`src/rtl/serial_word_rx_pkg.sv`:
```
// Shared definitions for the serial word link: FSM state encodings and default frame width.
// The transmitter imports the same package so both ends agree on the encoding.
package serial_word_rx_pkg;

  localparam int DEFAULT_WIDTH = 8;

  typedef enum logic [1:0] {
    ST_IDLE  = 2'd0,
    ST_SHIFT = 2'd1,
    ST_PAR   = 2'd2
  } state_e;

endpackage

```
`src/rtl/serial_word_rx_bit_counter.sv`:
```
// bit_counter: received-bit counter with sync clear and enable. Clear and enable
// together load 1, so a start bit can restart the count in one edge.
module bit_counter #(
  parameter int MAXV = 8
) (
  input  logic clk,
  input  logic rst,
  input  logic clr_i,
  input  logic en_i,
  output logic tc_o
);

  localparam int CW = $clog2(MAXV + 1);

  logic [CW-1:0] cnt_q, cnt_d;

  always_comb begin
    cnt_d = (clr_i ? '0 : cnt_q) + CW'(en_i);
  end

  always_ff @(posedge clk) begin
    if (rst) cnt_q <= '0;
    else     cnt_q <= cnt_d;
  end

  // High while the next captured bit is the last data bit of the frame.
  assign tc_o = (cnt_q == CW'(MAXV - 1));

endmodule

```
`src/rtl/serial_word_rx.sv`:
```
// Serial-to-parallel word receiver with a valid/ready output register.
// Optional even parity bit per frame when SERIAL_WORD_RX_PARITY_EN is defined.
module serial_word_rx
  import serial_word_rx_pkg::*;
#(
  parameter int WIDTH     = DEFAULT_WIDTH,
  parameter int MSB_FIRST = 1
) (
  input  logic             clk,
  input  logic             rst,
  input  logic             s_valid,
  input  logic             s_start,
  input  logic             s_in,
  output logic [WIDTH-1:0] p_data,
  output logic             p_valid,
  input  logic             p_ready,
  output logic             p_err,
  output logic             overrun,
  output logic             busy
);

  state_e           state_q, state_d;
  logic [WIDTH-1:0] sr_q, sr_d;
  logic [WIDTH-1:0] shifted, first_bits, word_c;
  logic             cnt_clr, cnt_en, tc, done;
  logic [WIDTH-1:0] p_data_q, p_data_d;
  logic             p_valid_q, p_valid_d;
  logic             overrun_q, overrun_d;
`ifdef SERIAL_WORD_RX_PARITY_EN
  logic             err_c, p_err_q, p_err_d;
`endif

  bit_counter #(.MAXV(WIDTH)) u_cnt (
    .clk   (clk),
    .rst   (rst),
    .clr_i (cnt_clr),
    .en_i  (cnt_en),
    .tc_o  (tc)
  );

  always_comb begin
    if (MSB_FIRST != 0) begin
      shifted    = {sr_q[WIDTH-2:0], s_in};
      first_bits = {{(WIDTH-1){1'b0}}, s_in};
    end else begin
      shifted    = {s_in, sr_q[WIDTH-1:1]};
      first_bits = {s_in, {(WIDTH-1){1'b0}}};
    end
  end

  always_comb begin
    state_d = state_q;
    sr_d    = sr_q;
    cnt_clr = 1'b0;
    cnt_en  = 1'b0;
    done    = 1'b0;
    word_c  = shifted;
`ifdef SERIAL_WORD_RX_PARITY_EN
    err_c   = 1'b0;
`endif
    // A start bit always begins a new frame, silently dropping any partial one.
    if (s_valid && s_start) begin
      state_d = ST_SHIFT;
      sr_d    = first_bits;
      cnt_clr = 1'b1;
      cnt_en  = 1'b1;
    end else if (s_valid) begin
      case (state_q)
        ST_SHIFT: begin
          sr_d   = shifted;
          cnt_en = 1'b1;
          if (tc) begin
`ifdef SERIAL_WORD_RX_PARITY_EN
            state_d = ST_PAR;
`else
            state_d = ST_IDLE;
            done    = 1'b1;
            sr_d    = '0;
            cnt_clr = 1'b1;
            cnt_en  = 1'b0;
`endif
          end
        end
`ifdef SERIAL_WORD_RX_PARITY_EN
        ST_PAR: begin
          state_d = ST_IDLE;
          done    = 1'b1;
          word_c  = sr_q;
          err_c   = ^{sr_q, s_in};
          sr_d    = '0;
          cnt_clr = 1'b1;
        end
`endif
        default: state_d = state_q;
      endcase
    end
  end

  always_comb begin
    p_data_d  = p_data_q;
    p_valid_d = p_valid_q;
    overrun_d = overrun_q;
`ifdef SERIAL_WORD_RX_PARITY_EN
    p_err_d   = p_err_q;
`endif
    if (done) begin
      if (!p_valid_q || p_ready) begin
        p_data_d  = word_c;
        p_valid_d = 1'b1;
`ifdef SERIAL_WORD_RX_PARITY_EN
        p_err_d   = err_c;
`endif
      end else begin
        overrun_d = 1'b1;
      end
    end else if (p_valid_q && p_ready) begin
      p_valid_d = 1'b0;
    end
  end

  always_ff @(posedge clk) begin
    if (rst) begin
      state_q   <= ST_IDLE;
      sr_q      <= '0;
      p_data_q  <= '0;
      p_valid_q <= 1'b0;
      overrun_q <= 1'b0;
    end else begin
      state_q   <= state_d;
      sr_q      <= sr_d;
      p_data_q  <= p_data_d;
      p_valid_q <= p_valid_d;
      overrun_q <= overrun_d;
    end
  end

`ifdef SERIAL_WORD_RX_PARITY_EN
  always_ff @(posedge clk) begin
    if (rst) p_err_q <= 1'b0;
    else     p_err_q <= p_err_d;
  end
  assign p_err = p_err_q;
`else
  assign p_err = 1'b0;
`endif

  assign p_data  = p_data_q;
  assign p_valid = p_valid_q;
  assign overrun = overrun_q;
  assign busy    = (state_q != ST_IDLE);

endmodule

```
`config.mk`:
```
export PLATFORM = asap7
export DESIGN_NAME = serial_word_rx
export DESIGN_NICKNAME = d
export VERILOG_FILES = /design/src/rtl/serial_word_rx_pkg.sv /design/src/rtl/serial_word_rx_bit_counter.sv /design/src/rtl/serial_word_rx.sv
export SDC_FILE = /design/constraint.sdc
export NUM_CORES = 1
export LEC_CHECK = 0
export BUFFER_PORTS_ARGS = -buffer_cell BUFx3_ASAP7_75t_R
export CAP_MARGIN = 20
export CORE_MARGIN = 0.5
export CORE_UTILIZATION = 30
export CORNER = TC
export CTS_CLUSTER_SIZE = 25
export DETAILED_ROUTE_END_ITERATION = 6
export GPL_TIMING_DRIVEN = 0
export PLACE_DENSITY = 0.58
export SLEW_MARGIN = 20
export SYNTH_ARGS = -nofsm -noshare
export SYNTH_HDL_FRONTEND = slang
export SYNTH_SLANG_ARGS = --single-unit
```
`constraint.sdc`:
```
# times in ps, capacitances in fF
create_clock -name clk -period 260 [get_ports clk]
set_input_delay 13 -clock clk [delete_from_list [all_inputs] [get_ports clk]]
set_output_delay 13 -clock clk [all_outputs]
set_load 0.5 [all_outputs]
```
`asap7_excerpts/config.mk`:
```
# Some lines of asap7/config.mk
# The design's config.mk overrides what is set with ?=.
export DONT_USE_CELLS          = *x1p*_ASAP7* *xp*_ASAP7*
export DONT_USE_CELLS          += SDF* ICG*
export MIN_ROUTING_LAYER       ?= M2
export MIN_CLK_ROUTING_LAYER   ?= M4
export MAX_ROUTING_LAYER       ?= M7
```
`asap7_excerpts/tech.lef`:
```
# Some lines of asap7/lef/asap7_tech_1x_201209.lef
LAYER M1
  TYPE ROUTING ;
  DIRECTION VERTICAL ;
  PITCH 0.036 ;
  WIDTH 0.018 ;
END M1
LAYER M2
  TYPE ROUTING ;
  DIRECTION HORIZONTAL ;
  WIDTH 0.018 ;
  PITCH 0.045 0.036 ;
END M2
LAYER M3
  TYPE ROUTING ;
  DIRECTION VERTICAL ;
  PITCH 0.036 ;
  WIDTH 0.018 ;
END M3
LAYER M4
  TYPE ROUTING ;
  DIRECTION HORIZONTAL ;
  PITCH 0.048 ;
  WIDTH 0.024 ;
END M4
LAYER M5
  TYPE ROUTING ;
  DIRECTION VERTICAL ;
  PITCH 0.048 ;
  WIDTH 0.024 ;
END M5
LAYER M6
  TYPE ROUTING ;
  DIRECTION HORIZONTAL ;
  PITCH 0.064 ;
  WIDTH 0.032 ;
END M6
LAYER M7
  TYPE ROUTING ;
  DIRECTION VERTICAL ;
  PITCH 0.064 ;
  WIDTH 0.032 ;
  TYPE ROUTING ;
  DIRECTION VERTICAL ;
END M7
# Some lines of asap7/lef/asap7sc7p5t_28_R_1x_220121a.lef
SITE asap7sc7p5t
  CLASS CORE ;
  SIZE 0.054 BY 0.270 ;
END asap7sc7p5t
```
`asap7_excerpts/setRC.tcl`:
```
# Some lines of asap7/setRC.tcl
# Resistance in kohm and capacitance in fF, per um of wire. Final timing uses extracted values instead.
set_layer_rc -layer M2 -resistance 4.62311E-02 -capacitance 1.84542E-01
set_layer_rc -layer M3 -resistance 3.63251E-02 -capacitance 1.53955E-01
set_layer_rc -layer M4 -resistance 2.03083E-02 -capacitance 1.89434E-01
set_layer_rc -layer M5 -resistance 1.93005E-02 -capacitance 1.71593E-01
set_layer_rc -layer M6 -resistance 1.18619E-02 -capacitance 1.76146E-01
set_layer_rc -layer M7 -resistance 1.25311E-02 -capacitance 1.47030E-01
set_wire_rc -signal -resistance 3.23151E-02 -capacitance 1.73323E-01
set_wire_rc -clock -resistance 5.13971E-02 -capacitance 1.44549E-01
```
`asap7_excerpts/cells.lib`:
```
/* An excerpt, not the whole library; the values are those that the flow read. It holds, for a
   selection of cell families, the type with the most instances after synthesis of the first run.
   Some cells of the worst setup path after layout of the first run are included. Some of that
   path's arcs have their delay table, with only the index points near the path's slews and loads.
   The other tables are samples, cut to their first index points. Units and nominal conditions, the
   same in each file, are given once. Other cells, attributes and tables are omitted. */
/* asap7/lib/NLDM/asap7sc7p5t_AO_RVT_TT_nldm_211120.lib.gz */
library (asap7sc7p5t_AO_RVT_TT_nldm_211120) {
  delay_model : table_lookup;
  capacitive_load_unit (1,ff);
  leakage_power_unit : "1pW";
  time_unit : "1ps";
  voltage_unit : "1V";
  nom_temperature : 25;
  nom_voltage : 0.7;
  operating_conditions (PVT_0P7V_25C) {
    process : 1;
    temperature : 25;
    voltage : 0.7;
  }
  power_lut_template (power_template_7x7_x1) {
    variable_1 : input_transition_time;
    variable_2 : total_output_net_capacitance;
  }
  cell (AO21x1_ASAP7_75t_R) {
    area : 0.08748;
    leakage_power () {
      value : 121.333;
    }
    pin (Y) {
      direction : output;
      function : "(A1 * A2) + (B)";
      max_capacitance : 46.08;
      internal_power () {
        related_pin : "B";
        when : "(!A1 * !A2)";
        rise_power (power_template_7x7_x1) {
          index_1 ("5, 10, 20");
          index_2 ("0.72, 1.44");
          values ( \
            "0.101072, 0.105126", \
            "0.096912, 0.100737", \
            "0.092836, 0.0960597" \
          );
        }
      }
    }
    pin (A1) {
      direction : input;
      capacitance : 0.556025;
    }
    pin (A2) {
      direction : input;
      capacitance : 0.57002;
    }
    pin (B) {
      direction : input;
      capacitance : 0.570737;
    }
  }
}
/* asap7/lib/NLDM/asap7sc7p5t_INVBUF_RVT_TT_nldm_220122.lib.gz */
library (asap7sc7p5t_INVBUF_RVT_TT_nldm_211120) {
  cell (INVx1_ASAP7_75t_R) {
    area : 0.04374;
    leakage_power () {
      value : 51.1588;
    }
    pin (Y) {
      direction : output;
      function : "!A";
      max_capacitance : 46.08;
    }
    pin (A) {
      direction : input;
      capacitance : 0.619928;
    }
  }
}
/* asap7/lib/NLDM/asap7sc7p5t_OA_RVT_TT_nldm_211120.lib.gz */
library (asap7sc7p5t_OA_RVT_TT_nldm_211120) {
  lu_table_template (delay_template_7x7_x1) {
    variable_1 : input_net_transition;
    variable_2 : total_output_net_capacitance;
  }
  cell (OA21x2_ASAP7_75t_R) {
    area : 0.10206;
    pin (Y) {
      direction : output;
      function : "(A1 * B) + (A2 * B)";
      max_capacitance : 92.16;
      timing () {
        related_pin : "A2";
        timing_sense : positive_unate;
        timing_type : combinational;
        cell_rise (delay_template_7x7_x1) {
          index_1 ("40, 80, 160");
          index_2 ("1.44, 2.88");
          values ( \
            "30.4579, 34.2161", \
            "37.5219, 41.3087", \
            "46.9983, 50.9958" \
          );
        }
      }
    }
    pin (A1) {
      direction : input;
      capacitance : 0.554684;
    }
    pin (A2) {
      direction : input;
      capacitance : 0.584891;
    }
    pin (B) {
      direction : input;
      capacitance : 0.572654;
    }
  }
}
/* asap7/lib/NLDM/asap7sc7p5t_SEQ_RVT_TT_nldm_220123.lib */
library (asap7sc7p5t_SEQ_RVT_TT_nldm_220123) {
  lu_table_template (delay_template_7x7) {
    variable_1 : input_net_transition;
    variable_2 : total_output_net_capacitance;
  }
  power_lut_template (passive_power_template_7x1) {
    variable_1 : input_transition_time;
  }
  cell (DFFHQNx1_ASAP7_75t_R) {
    area : 0.2916;
    leakage_power () {
      value : 229.737;
    }
    pin (QN) {
      direction : output;
      function : "IQN";
      max_capacitance : 46.08;
      timing () {
        related_pin : "CLK";
        timing_sense : non_unate;
        timing_type : rising_edge;
        cell_rise (delay_template_7x7) {
          index_1 ("10, 20, 40, 80");
          index_2 ("0.72, 1.44");
          values ( \
            "48.6113, 53.4897", \
            "51.8696, 56.7494", \
            "57.2704, 62.1524", \
            "64.7174, 69.5804" \
          );
        }
      }
    }
    pin (CLK) {
      direction : input;
      capacitance : 0.474736;
      internal_power () {
        when : "(!D * !QN)";
        fall_power (passive_power_template_7x1) {
          index_1 ("5, 10, 20");
          values ( \
            "0.573837, 0.570405, 0.564506" \
          );
        }
      }
    }
    pin (D) {
      direction : input;
      capacitance : 0.558822;
    }
    ff (IQN,IQNN) {
      clocked_on : "CLK";
      next_state : "!D";
    }
  }
}
/* asap7/lib/NLDM/asap7sc7p5t_SIMPLE_RVT_TT_nldm_211120.lib.gz */
library (asap7sc7p5t_SIMPLE_RVT_TT_nldm_211120) {
  lu_table_template (delay_template_7x7_x1) {
    variable_1 : input_net_transition;
    variable_2 : total_output_net_capacitance;
  }
  cell (NOR2x1_ASAP7_75t_R) {
    area : 0.08748;
    pin (Y) {
      direction : output;
      function : "(!A * !B)";
      max_capacitance : 46.08;
      timing () {
        related_pin : "A";
        timing_sense : negative_unate;
        timing_type : combinational;
        cell_rise (delay_template_7x7_x1) {
          index_1 ("20, 40");
          index_2 ("5.76, 11.52");
          values ( \
            "33.688, 56.1423", \
            "39.1046, 61.6119" \
          );
        }
      }
    }
    pin (A) {
      direction : input;
      capacitance : 1.00136;
    }
    pin (B) {
      direction : input;
      capacitance : 1.01718;
    }
  }
  cell (OR4x2_ASAP7_75t_R) {
    area : 0.11664;
    pin (Y) {
      direction : output;
      function : "(A) + (B) + (C) + (D)";
      max_capacitance : 92.16;
      timing () {
        related_pin : "D";
        timing_sense : positive_unate;
        timing_type : combinational;
        cell_fall (delay_template_7x7_x1) {
          index_1 ("10, 20");
          index_2 ("1.44, 2.88, 5.76");
          values ( \
            "46.4845, 51.2015, 58.6112", \
            "48.3462, 53.0483, 60.4721" \
          );
        }
      }
    }
    pin (A) {
      direction : input;
      capacitance : 0.594252;
    }
    pin (B) {
      direction : input;
      capacitance : 0.551577;
    }
    pin (C) {
      direction : input;
      capacitance : 0.548324;
    }
    pin (D) {
      direction : input;
      capacitance : 0.565738;
    }
  }
}
```
### Use of the excerpt's cells after synthesis of the first run

Cells by type:

| cell type | count | area of all instances (um2) |
|---|---|---|
| DFFHQNx1 | 22 | 6.415 |
| INVx1 | 18 | 0.787 |
| AO21x1 | 10 | 0.875 |
| NOR2x1 | 4 | 0.350 |
| OR4x2 | 1 | 0.117 |
| OA21x2 | 1 | 0.102 |
| types not in the excerpt (21) | 57 | 6.605 |
| total | 113 | 15.251 |

### Worst setup path after layout of the first run, arc by arc

With extracted wires. A load is pins plus wire; the timer also models wire resistance, so a delay can differ from the table's value at that load.

| start of the path | value |
|---|---|
| path type | reg-to-reg |
| launch clock arrival | 48.2 ps |

Arcs:

| cell type | timing arc | edge in and out | wire delay to the input (ps) | input transition (ps) | fanout | load capacitance (fF) | cell delay (ps) | arrival at the output (ps) |
|---|---|---|---|---|---|---|---|---|
| DFFHQNx1 | CLK->QN | rise->rise | 0.0 | 38.7 | 2 | 1.34 | 61.1 | 109.2 |
| INVx1 | A->Y | rise->fall | 0.1 | 23.6 | 2 | 1.32 | 13.5 | 122.8 |
| OR4x2 | D->Y | fall->fall | 0.1 | 14.7 | 6 | 4.51 | 56.1 | 179.0 |
| NOR2x1 | A->Y | fall->rise | 0.5 | 29.6 | 10 | 9.55 | 50.1 | 229.6 |
| OA21x2 | A2->Y | rise->rise | 0.4 | 91.5 | 1 | 0.64 | 36.7 | 266.7 |

| end of the path | value |
|---|---|
| data arrival time | 266.8 ps |
| required time | 300.5 ps |
| setup slack | 33.7 ps |

==> results.toml, run 1 <==
[run_status]
outcome = "complete, no violations"

[die]
top_level_pins = 18
core_area_um2 = 49.7
dieHeight_um = 8.13
row_count = 26
initial_utilization = 0.307
fp.dieW_um = 8.13
design.die.area_um2 = 66.1

[synthesis]
synth_seq_area_share = 0.421
postSynthNetCount = 119
synthesis.area_per_instance_um2 = 0.135
yosys-top-cells-area = "DFFHQNx1 42%, AOI221x1 11%, AOI21x1 6.1%"
yosysUniqueCellTypes = 27
post_synth_instance_area_um2 = 15.3
synth.ff_latch_count = 22
synth.yosys.warnings = 1
synth_cells = 113
yosysTopAreaCell = "DFFHQNx1"
post-synth-top-area-fraction = 0.421

[power]
switching_power_uw = 40.7
pwr_density_nw_per_um2 = 8910
worst_ir_drop_vdd_v = 0.00216
swShare = 0.243
p_clk_frac = 0.293
power_report.internal_total_uw = 127
p_seq_frac = 0.607
share_comb_of_total_power = 0.100
power.static_leakage_uw = 0.0168

[worst_setup_path]
setup.worst_path.class = "reg -> reg"
reg2reg_slack_ps = 34
startpoint_type = "register"
critPathCaptureType = "register"
crit_fanout = 10
crit_path_required_time_ps = 300
timing.critical_path.arrival_ps = 267
critical_path.reg2reg.startpoint = "u_cnt.cnt_q[3]"
count_of_cells_along_the_worst_register_to_register_path = 4
r2r_end = "p_valid"

[sta]
finalHoldWorstSlack_ps = 4.96
max_clock_freq_ghz = 4.42
finalMaxSlewViolations = 0
rsz0062_at_grt = "no"
timing.final.setup_violations = 0
period_needed_ps = 226
timing.max_slew.rel_slack = 0.714
timing_worst_slew_pin_value_ps = 91.6
final_min_period_over_clock_period = 0.870
clock-skew-final_ps = 4.82
fin_setup_tns_ps = 0
fin_ws_ps = 33.7
finalHoldViolCount = 0

[placed_design]
port-buffer-count = 15
place.gp.congestion = 0.516
hpwl_um = 196
dpl_worst_slack_ps = 31.8

[drt]
detailroute.via_count = 1057
wl_um = 256
avgRoutedWirePerCell_um = 1.35
routed_m3_length_um = 124
highest_layer = "M5"
wl_m2_um = 113
drt_pre_antenna_iters = 2
final_antenna_net_count = 0
detailroute.wirelength.m4_um = 12
vias_per_cell = 5.56
detail_route.drc_violations = 0
drt_first_iter_violations = 12

[cells_and_area]
fillerInstances = 248
final_nets = 145
syn_to_final_growth_pct = 23.6
layout-drive-gt1-share = 0.355
layout.cells.most_common_list = "22 x DFFHQNx1, 18 x INVx1, 16 x BUFx3"
layout_commonest_cell = "DFFHQNx1"
diodes = 0

[clock_tree]
clkLatencyLatePin_ps = 48
count_of_hold_fix_buffers_inserted_at_cts = 6
numClockSinks = 22
clk_root_buffer_cell = "BUFx2"
maximum_root_to_sink_buffer_count = 2
post-cts-setup-buffer-count = 0
cts_htree_levels = 1
cts_tree = "done"
tritoncts.num_buffers = 3
cts.clk_slew.worst_paths_ps = 39
cts-resized-gates = 0

[grt]
largest_net_degree_at_the_start_of_global_routing = 13
grt_pass1_vias = 1005
gr-total-overflow = 0
grt_first_pass_wirelength_um = 433
track_usage = 0.0504

[hold_path]
hold_end = "sr_q[0]"
hold_path_class = "in -> reg"
hold-path-cell-count = 3
hp-start = "s_in"

[flow_run]
number_of_violations_of_the_max_capacitance_limit = 0
==> stage by stage <==
step | util | instances | area (µm²) | total power (µW)
floorplan | - | 113 | 15.3 | 118
global placement | 0.364 | 180 | 18.1 | 122
detailed placement | 0.364 | 180 | 18.1 | 122
CTS | 0.380 | 190 | 18.9 | 169
global route | 0.380 | 190 | 18.9 | 172
finish | 0.380 | 190 | 18.9 | 168
==> registers in the layout (all words and copies together), names as in the netlist <==
signal       count
overrun          1
u_cnt.cnt_q      4
state_q          1
p_valid          1
sr_q             7
p_data           8
==> worst max-delay path by stage <==
stage	slack [ps]	start	endpoint	cells past startpoint
after global placement	36	u_cnt.cnt_q[3]	p_valid	4
final	34	u_cnt.cnt_q[3]	p_valid	4
after detailed placement	32	u_cnt.cnt_q[3]	p_valid	4
after floorplan	48	u_cnt.cnt_q[3]	p_valid	4
after CTS	33	u_cnt.cnt_q[3]	p_valid	4
after global routing	27	u_cnt.cnt_q[3]	p_valid	4
==> cell type report <==
cell class	count	area, µm²	area share
clock buffers	4	0.335	0.0178
repair buffers	21	1.75	0.0928
tie cells	1	0.0437	0.00232
multi-input cells	64	7.25	0.384
well taps	52	1.52	0.0804
plain buffers	7	0.700	0.0371
flip-flops and latches	22	6.42	0.340
inverters	19	0.846	0.0449
==> power groups by stage <==
stage,Combinational (µW),Clock [µW],Sequential (µW)
CTS,16.8,50.4,102
floorplan,11.6,0,106
global route,17.6,52.3,102
global placement,15.2,0,106
detailed placement,15.3,0,106
finish,16.7,49.3,102
==> Yosys cell counts <==
cell,n
AND2x2,8
AND4x1,1
AND4x2,1
AND5x1,1
AO21x1,10
AO33x2,1
AOI211x1,1
AOI21x1,8
AOI221x1,8
BUFx2,3
BUFx3,1
BUFx4,1
BUFx6f,2
DFFHQNx1,22
INVx1,18
INVx2,1
NAND2x1,2
NOR2x1,4
OA211x2,2
OA21x2,1
OAI21x1,2
OR2x2,1
OR3x1,9
OR4x1,2
OR4x2,1
TIELOx1,1
XNOR2x2,1
==> cells by family (layout without fill, tap and decap cells) <==
kind of cell	Yosys count	after routing	synth area share
other	1	1	0.00287
buffers and inverters	26	51	0.101
xor gates and xnor gates	1	1	0.0105
AOI/OAI and AO/OA	33	33	0.284
and+or+nand+nor	30	30	0.181
DFF	22	22	0.421
==> routing by layer <==
metal / track usage / vias up
M7: 0 / -
M4: 0.0113 / 9
M5: 0.0138 / 0
M2: 0.115 / 585
M1: - / 437
M6: 0 / 0
M3: 0.103 / 26
==> worst max-delay path, stage by stage (launching register included) <==
cell and delay [ps]:
DFFHQNx1 61, INVx1 14, OR4x2 56, NOR2x1 50
OA21x2 37
(Power assumes the default switching activity.)
==> inputs of run 2 (changes only) <==
--- a/config.mk
+++ b/config.mk
@@ -7,6 +7,7 @@
 export LEC_CHECK = 0
 export BUFFER_PORTS_ARGS = -buffer_cell BUFx3_ASAP7_75t_R
 export CAP_MARGIN = 20
+export CORE_ASPECT_RATIO = 0.7
 export CORE_MARGIN = 0.5
 export CORE_UTILIZATION = 30
 export CORNER = TC
==> results.toml, run 2 (same netlist as run 1, synthesis figures left out) <==
[sta]
fin_setup_tns_ps = 0
timing.final.setup_violations = 0
max_clock_freq_ghz = 4.44
period_needed_ps = 225
finalHoldViolCount = 0
clock-skew-final_ps = 3.74
finalMaxSlewViolations = 0
final_min_period_over_clock_period = 0.867
rsz0062_at_grt = "no"
timing_worst_slew_pin_value_ps = 91.0
timing.max_slew.rel_slack = 0.716

[grt]
track_usage = 0.0501
largest_net_degree_at_the_start_of_global_routing = 13
gr-total-overflow = 0
grt_pass1_vias = 946
grt_first_pass_wirelength_um = 425

[clock_tree]
numClockSinks = 22
post-cts-setup-buffer-count = 0
cts.clk_slew.worst_paths_ps = 38
clk_root_buffer_cell = "BUFx2"
cts_tree = "done"
tritoncts.num_buffers = 3
clkLatencyLatePin_ps = 47
cts-resized-gates = 0
cts_htree_levels = 1
maximum_root_to_sink_buffer_count = 2
count_of_hold_fix_buffers_inserted_at_cts = 6

[cells_and_area]
largest_register_ff_count = 8
final_nets = 145
layout.cells.most_common_list = "22 x DFFHQNx1, 18 x INVx1, 16 x BUFx3"
layout_commonest_cell = "DFFHQNx1"
diodes = 0
post_layout_inst_area_um2 = 18.6
layout-drive-gt1-share = 0.355
fillerInstances = 244
syn_to_final_growth_pct = 21.7

[worst_setup_path]
worst_path_buffer_plus_inverter_count = 1
r2r_end = "p_valid"
timing.critical_path.arrival_ps = 263
count_of_cells_along_the_worst_register_to_register_path = 4
startpoint_type = "register"
slowest_delay_ps = 60
reg2reg_slack_ps = 35
critical_path.reg2reg.startpoint = "u_cnt.cnt_q[3]"
timing.critical_path.max_delay_family = "simple AND/OR/NAND/NOR gates"
critPathCaptureType = "register"
crit_path_required_time_ps = 297
crit_path_cell_trace = "INVx1, OR4x2, NOR2x1, OA21x2"
crit_fanout = 10
setup.worst_path.class = "reg -> reg"
crit_path_top_delay_cell = "DFFHQNx1"

[die]
fp.dieW_um = 9.52
top_level_pins = 18
row_count = 21
core_area_um2 = 48.1
initial_utilization = 0.317
design.die.area_um2 = 66.3
dieHeight_um = 6.97

[placed_design]
port-buffer-count = 15
hpwl_um = 195
place.gp.congestion = 0.475
post_dp_area_um2 = 17.8

[power]
swShare = 0.242
share_comb_of_total_power = 0.100
power_report.internal_total_uw = 127
p_clk_frac = 0.293
power.static_leakage_uw = 0.0168
worst_ir_drop_vdd_v = 0.00340
pwr_density_nw_per_um2 = 9040
switching_power_uw = 40.7
p_seq_frac = 0.607
finalPower_uw = 168

[drt]
vias_per_cell = 5.78
avgRoutedWirePerCell_um = 1.39
drt_pre_antenna_iters = 2
drt_first_iter_violations = 23
final_antenna_net_count = 0
wl_um = 251
detailroute.via_count = 1041
detail_route.drc_violations = 0

[flow_run]
number_of_violations_of_the_max_capacitance_limit = 0

[hold_path]
hp-start = "s_in"
hold_end = "sr_q[0]"
hold-path-cell-count = 3
hold_path_class = "in -> reg"

[run_status]
outcome = "complete, no violations"
==> run 2: power by group through the flow <==
stage	clock network (µW)	registers [µW]	logic, µW
finish	49.2	102	16.8
global route	52.4	102	17.7
CTS	50.3	102	16.7
detailed placement	0	106	15.2
global placement	0	106	15.2
floorplan	0	106	11.6
==> run 2: through the flow <==
stage | hold WS, ps | std cells | util | setup slack [ps]
after floorplan | 25.4 | 113 | - | 47.9
after global placement | 41.9 | 170 | 0.370 | 34.9
after detailed placement | 42.5 | 170 | 0.370 | 36.1
after CTS | 2.88 | 180 | 0.386 | 35.4
after global routing | 2.19 | 180 | 0.386 | 28.0
final | 4.49 | 180 | 0.386 | 34.6
==> run 2: worst max-delay path by stage <==
stage	to	slack, ps	from	cells after the start
4_1_cts	p_valid	35	u_cnt.cnt_q[3]	4
3_5_place_dp	p_valid	36	u_cnt.cnt_q[3]	4
3_3_place_gp	p_valid	35	u_cnt.cnt_q[3]	4
6_report	p_valid	35	u_cnt.cnt_q[3]	4
2_1_floorplan	p_valid	48	u_cnt.cnt_q[3]	4
5_1_grt	p_valid	28	u_cnt.cnt_q[3]	4
==> run 2: cell type report <==
class | count | area (µm²) | area share
Multi-Input combinational cell | 64 | 7.25 | 0.390
Sequential cell | 22 | 6.42 | 0.346
Timing Repair Buffer | 21 | 1.75 | 0.0943
Tap cell | 42 | 1.22 | 0.0660
Inverter | 19 | 0.846 | 0.0456
Buffer | 7 | 0.700 | 0.0377
Clock buffer | 4 | 0.335 | 0.0181
Tie cell | 1 | 0.0437 | 0.00236
==> run 2: routing by layer <==
layer	vias up	track usage	share of wire	wire length, µm
M1	437	-	-	-
M2	537	0.135	0.47	118
M3	58	0.0826	0.41	102
M4	9	0.0214	0.10	26
M5	0	0.00979	0.016	4
M6	0	0	0	0
M7	-	0	0	0
==> run 2: worst min-delay path: stages <==
cell and delay [ps]:
BUFx2 15, BUFx3 17, AO33x2 26
==> inputs of run 3 (changes only) <==
--- a/config.mk
+++ b/config.mk
@@ -7,6 +7,8 @@
 export LEC_CHECK = 0
 export BUFFER_PORTS_ARGS = -buffer_cell BUFx3_ASAP7_75t_R
 export CAP_MARGIN = 20
+export CELL_PAD_IN_SITES_DETAIL_PLACEMENT = 1
+export CELL_PAD_IN_SITES_GLOBAL_PLACEMENT = 1
 export CORE_ASPECT_RATIO = 0.7
 export CORE_MARGIN = 0.5
 export CORE_UTILIZATION = 30
@@ -14,7 +16,7 @@
 export CTS_CLUSTER_SIZE = 25
 export DETAILED_ROUTE_END_ITERATION = 6
 export GPL_TIMING_DRIVEN = 0
-export PLACE_DENSITY = 0.58
+export PLACE_DENSITY = 0.67
 export SLEW_MARGIN = 20
 export SYNTH_ARGS = -nofsm -noshare
 export SYNTH_HDL_FRONTEND = slang
==> results.toml, run 3 (same netlist as run 1, synthesis figures left out) <==
[run_status]
outcome = "complete, no violations"

[sta]
final_min_period_over_clock_period = 0.887
timing_worst_slew_pin_value_ps = 92.9
clock-skew-final_ps = 4.40
timing.max_slew.rel_slack = 0.710
period_needed_ps = 231
fin_setup_tns_ps = 0
rsz0062_at_grt = "no"
finalHoldViolCount = 0
timing.final.setup_violations = 0
max_clock_freq_ghz = 4.34
finalMaxSlewViolations = 0
fin_ws_ps = 29.4
finalHoldWorstSlack_ps = 3.47

[cells_and_area]
layout_commonest_cell = "DFFHQNx1"
finalCoreUtilization = 0.385
fillerInstances = 307
final_nets = 145
syn_to_final_growth_pct = 21.4
layout.cells.most_common_list = "22 x DFFHQNx1, 18 x INVx1, 16 x BUFx3"
largest_register_ff_count = 8
diodes = 0
final_cells = 180
layout-drive-gt1-share = 0.355

[worst_setup_path]
critPathCaptureType = "register"
slowest_delay_ps = 63
timing.critical_path.max_delay_family = "simple AND/OR/NAND/NOR gates"
timing.critical_path.arrival_ps = 270
startpoint_type = "register"
setup.worst_path.class = "reg -> reg"
crit_fanout = 10
crit_path_top_delay_cell = "DFFHQNx1"
crit_path_required_time_ps = 299
crit_path_cell_trace = "INVx1, OR4x2, NOR2x1, OA21x2"
worst_path_buffer_plus_inverter_count = 1

[die]
top_level_pins = 18
row_count = 21
design.die.area_um2 = 66.3
initial_utilization = 0.317
fp.dieW_um = 9.52
dieHeight_um = 6.97
core_area_um2 = 48.1

[grt]
grt_pass1_vias = 1067
largest_net_degree_at_the_start_of_global_routing = 14
track_usage = 0.0565
gr-total-overflow = 0
grt_first_pass_wirelength_um = 481

[clock_tree]
clkLatencyLatePin_ps = 49
numClockSinks = 22
tritoncts.num_buffers = 3
cts_tree = "done"
maximum_root_to_sink_buffer_count = 2
cts_htree_levels = 1
clk_root_buffer_cell = "BUFx2"
cts.clk_slew.worst_paths_ps = 39

[drt]
final_antenna_net_count = 0
detail_route.drc_violations = 0
avgRoutedWirePerCell_um = 1.54
wl_um = 278
drt_first_iter_violations = 35
drt_pre_antenna_iters = 2
vias_per_cell = 5.86
detailroute.via_count = 1054

[power]
worst_ir_drop_vdd_v = 0.00239
pwr_density_nw_per_um2 = 8910
power.static_leakage_uw = 0.0168

[placed_design]
port-buffer-count = 15
numPlacedInstances = 170
place.gp.congestion = 0.486
hpwl_um = 215
dpl_worst_slack_ps = 31.4

[hold_path]
hold_path_class = "in -> reg"

[flow_run]
number_of_violations_of_the_max_capacitance_limit = 0
run 3: cell types whose count changed in the layout (fill, tap and decap cells not counted), sizes merged:
cell and change:
BUF -1, INV +1
run 3: area by class of cell:
class	instances	area, µm²	share of cell area
repair buffers	21	1.75	0.0945
flip-flops and latches	22	6.42	0.346
tie cells	1	0.0437	0.00236
clock inverters	1	0.0729	0.00394
multi-input cells	64	7.25	0.391
well taps	42	1.22	0.0661
plain buffers	7	0.700	0.0378
inverters	19	0.846	0.0457
clock buffers	3	0.219	0.0118
run 3: stage by stage:
step	instance area (µm²)	power [µW]
floorplan	15.3	118
global placement	17.8	122
detailed placement	17.8	122
CTS	18.5	166
global route	18.5	170
finish	18.5	165
run 3: worst paths after layout:
kind | start | to | cells past startpoint | slack (ps)
max | u_cnt.cnt_q[3] | p_valid | 4 | 29
min | s_in | sr_q[0] | 3 | 3
max reg2reg | u_cnt.cnt_q[3] | p_valid | 4 | 29
min reg2reg | overrun | overrun | 1 | 51
run 3: power breakdown:
group          switching, µW  internal, µW
registers               1.25           101
logic                   9.17          7.56
clock network           32.8          13.6
total                   43.2           122
run 3: layer usage:
layer	vias to the layer above	part of all wire	track usage	routed length, µm
M4	12	0.094	0.0271	26
M6	0	0	0	0
M3	50	0.42	0.101	116
M2	555	0.47	0.142	130
M5	0	0.018	0.00849	5
M1	437	-	-	-
M7	-	0	0	0
run 3: worst register-to-register path, stage by stage (launching register included):
cell      delay [ps]
DFFHQNx1          63
INVx1             13
OR4x2             56
NOR2x1            52
OA21x2            37
run 3: timing repair:
action	in CTS	in global routing
hold buffers	6	0
resized for setup	0	0
setup buffers	0	0
hold endpoints to repair	7	0
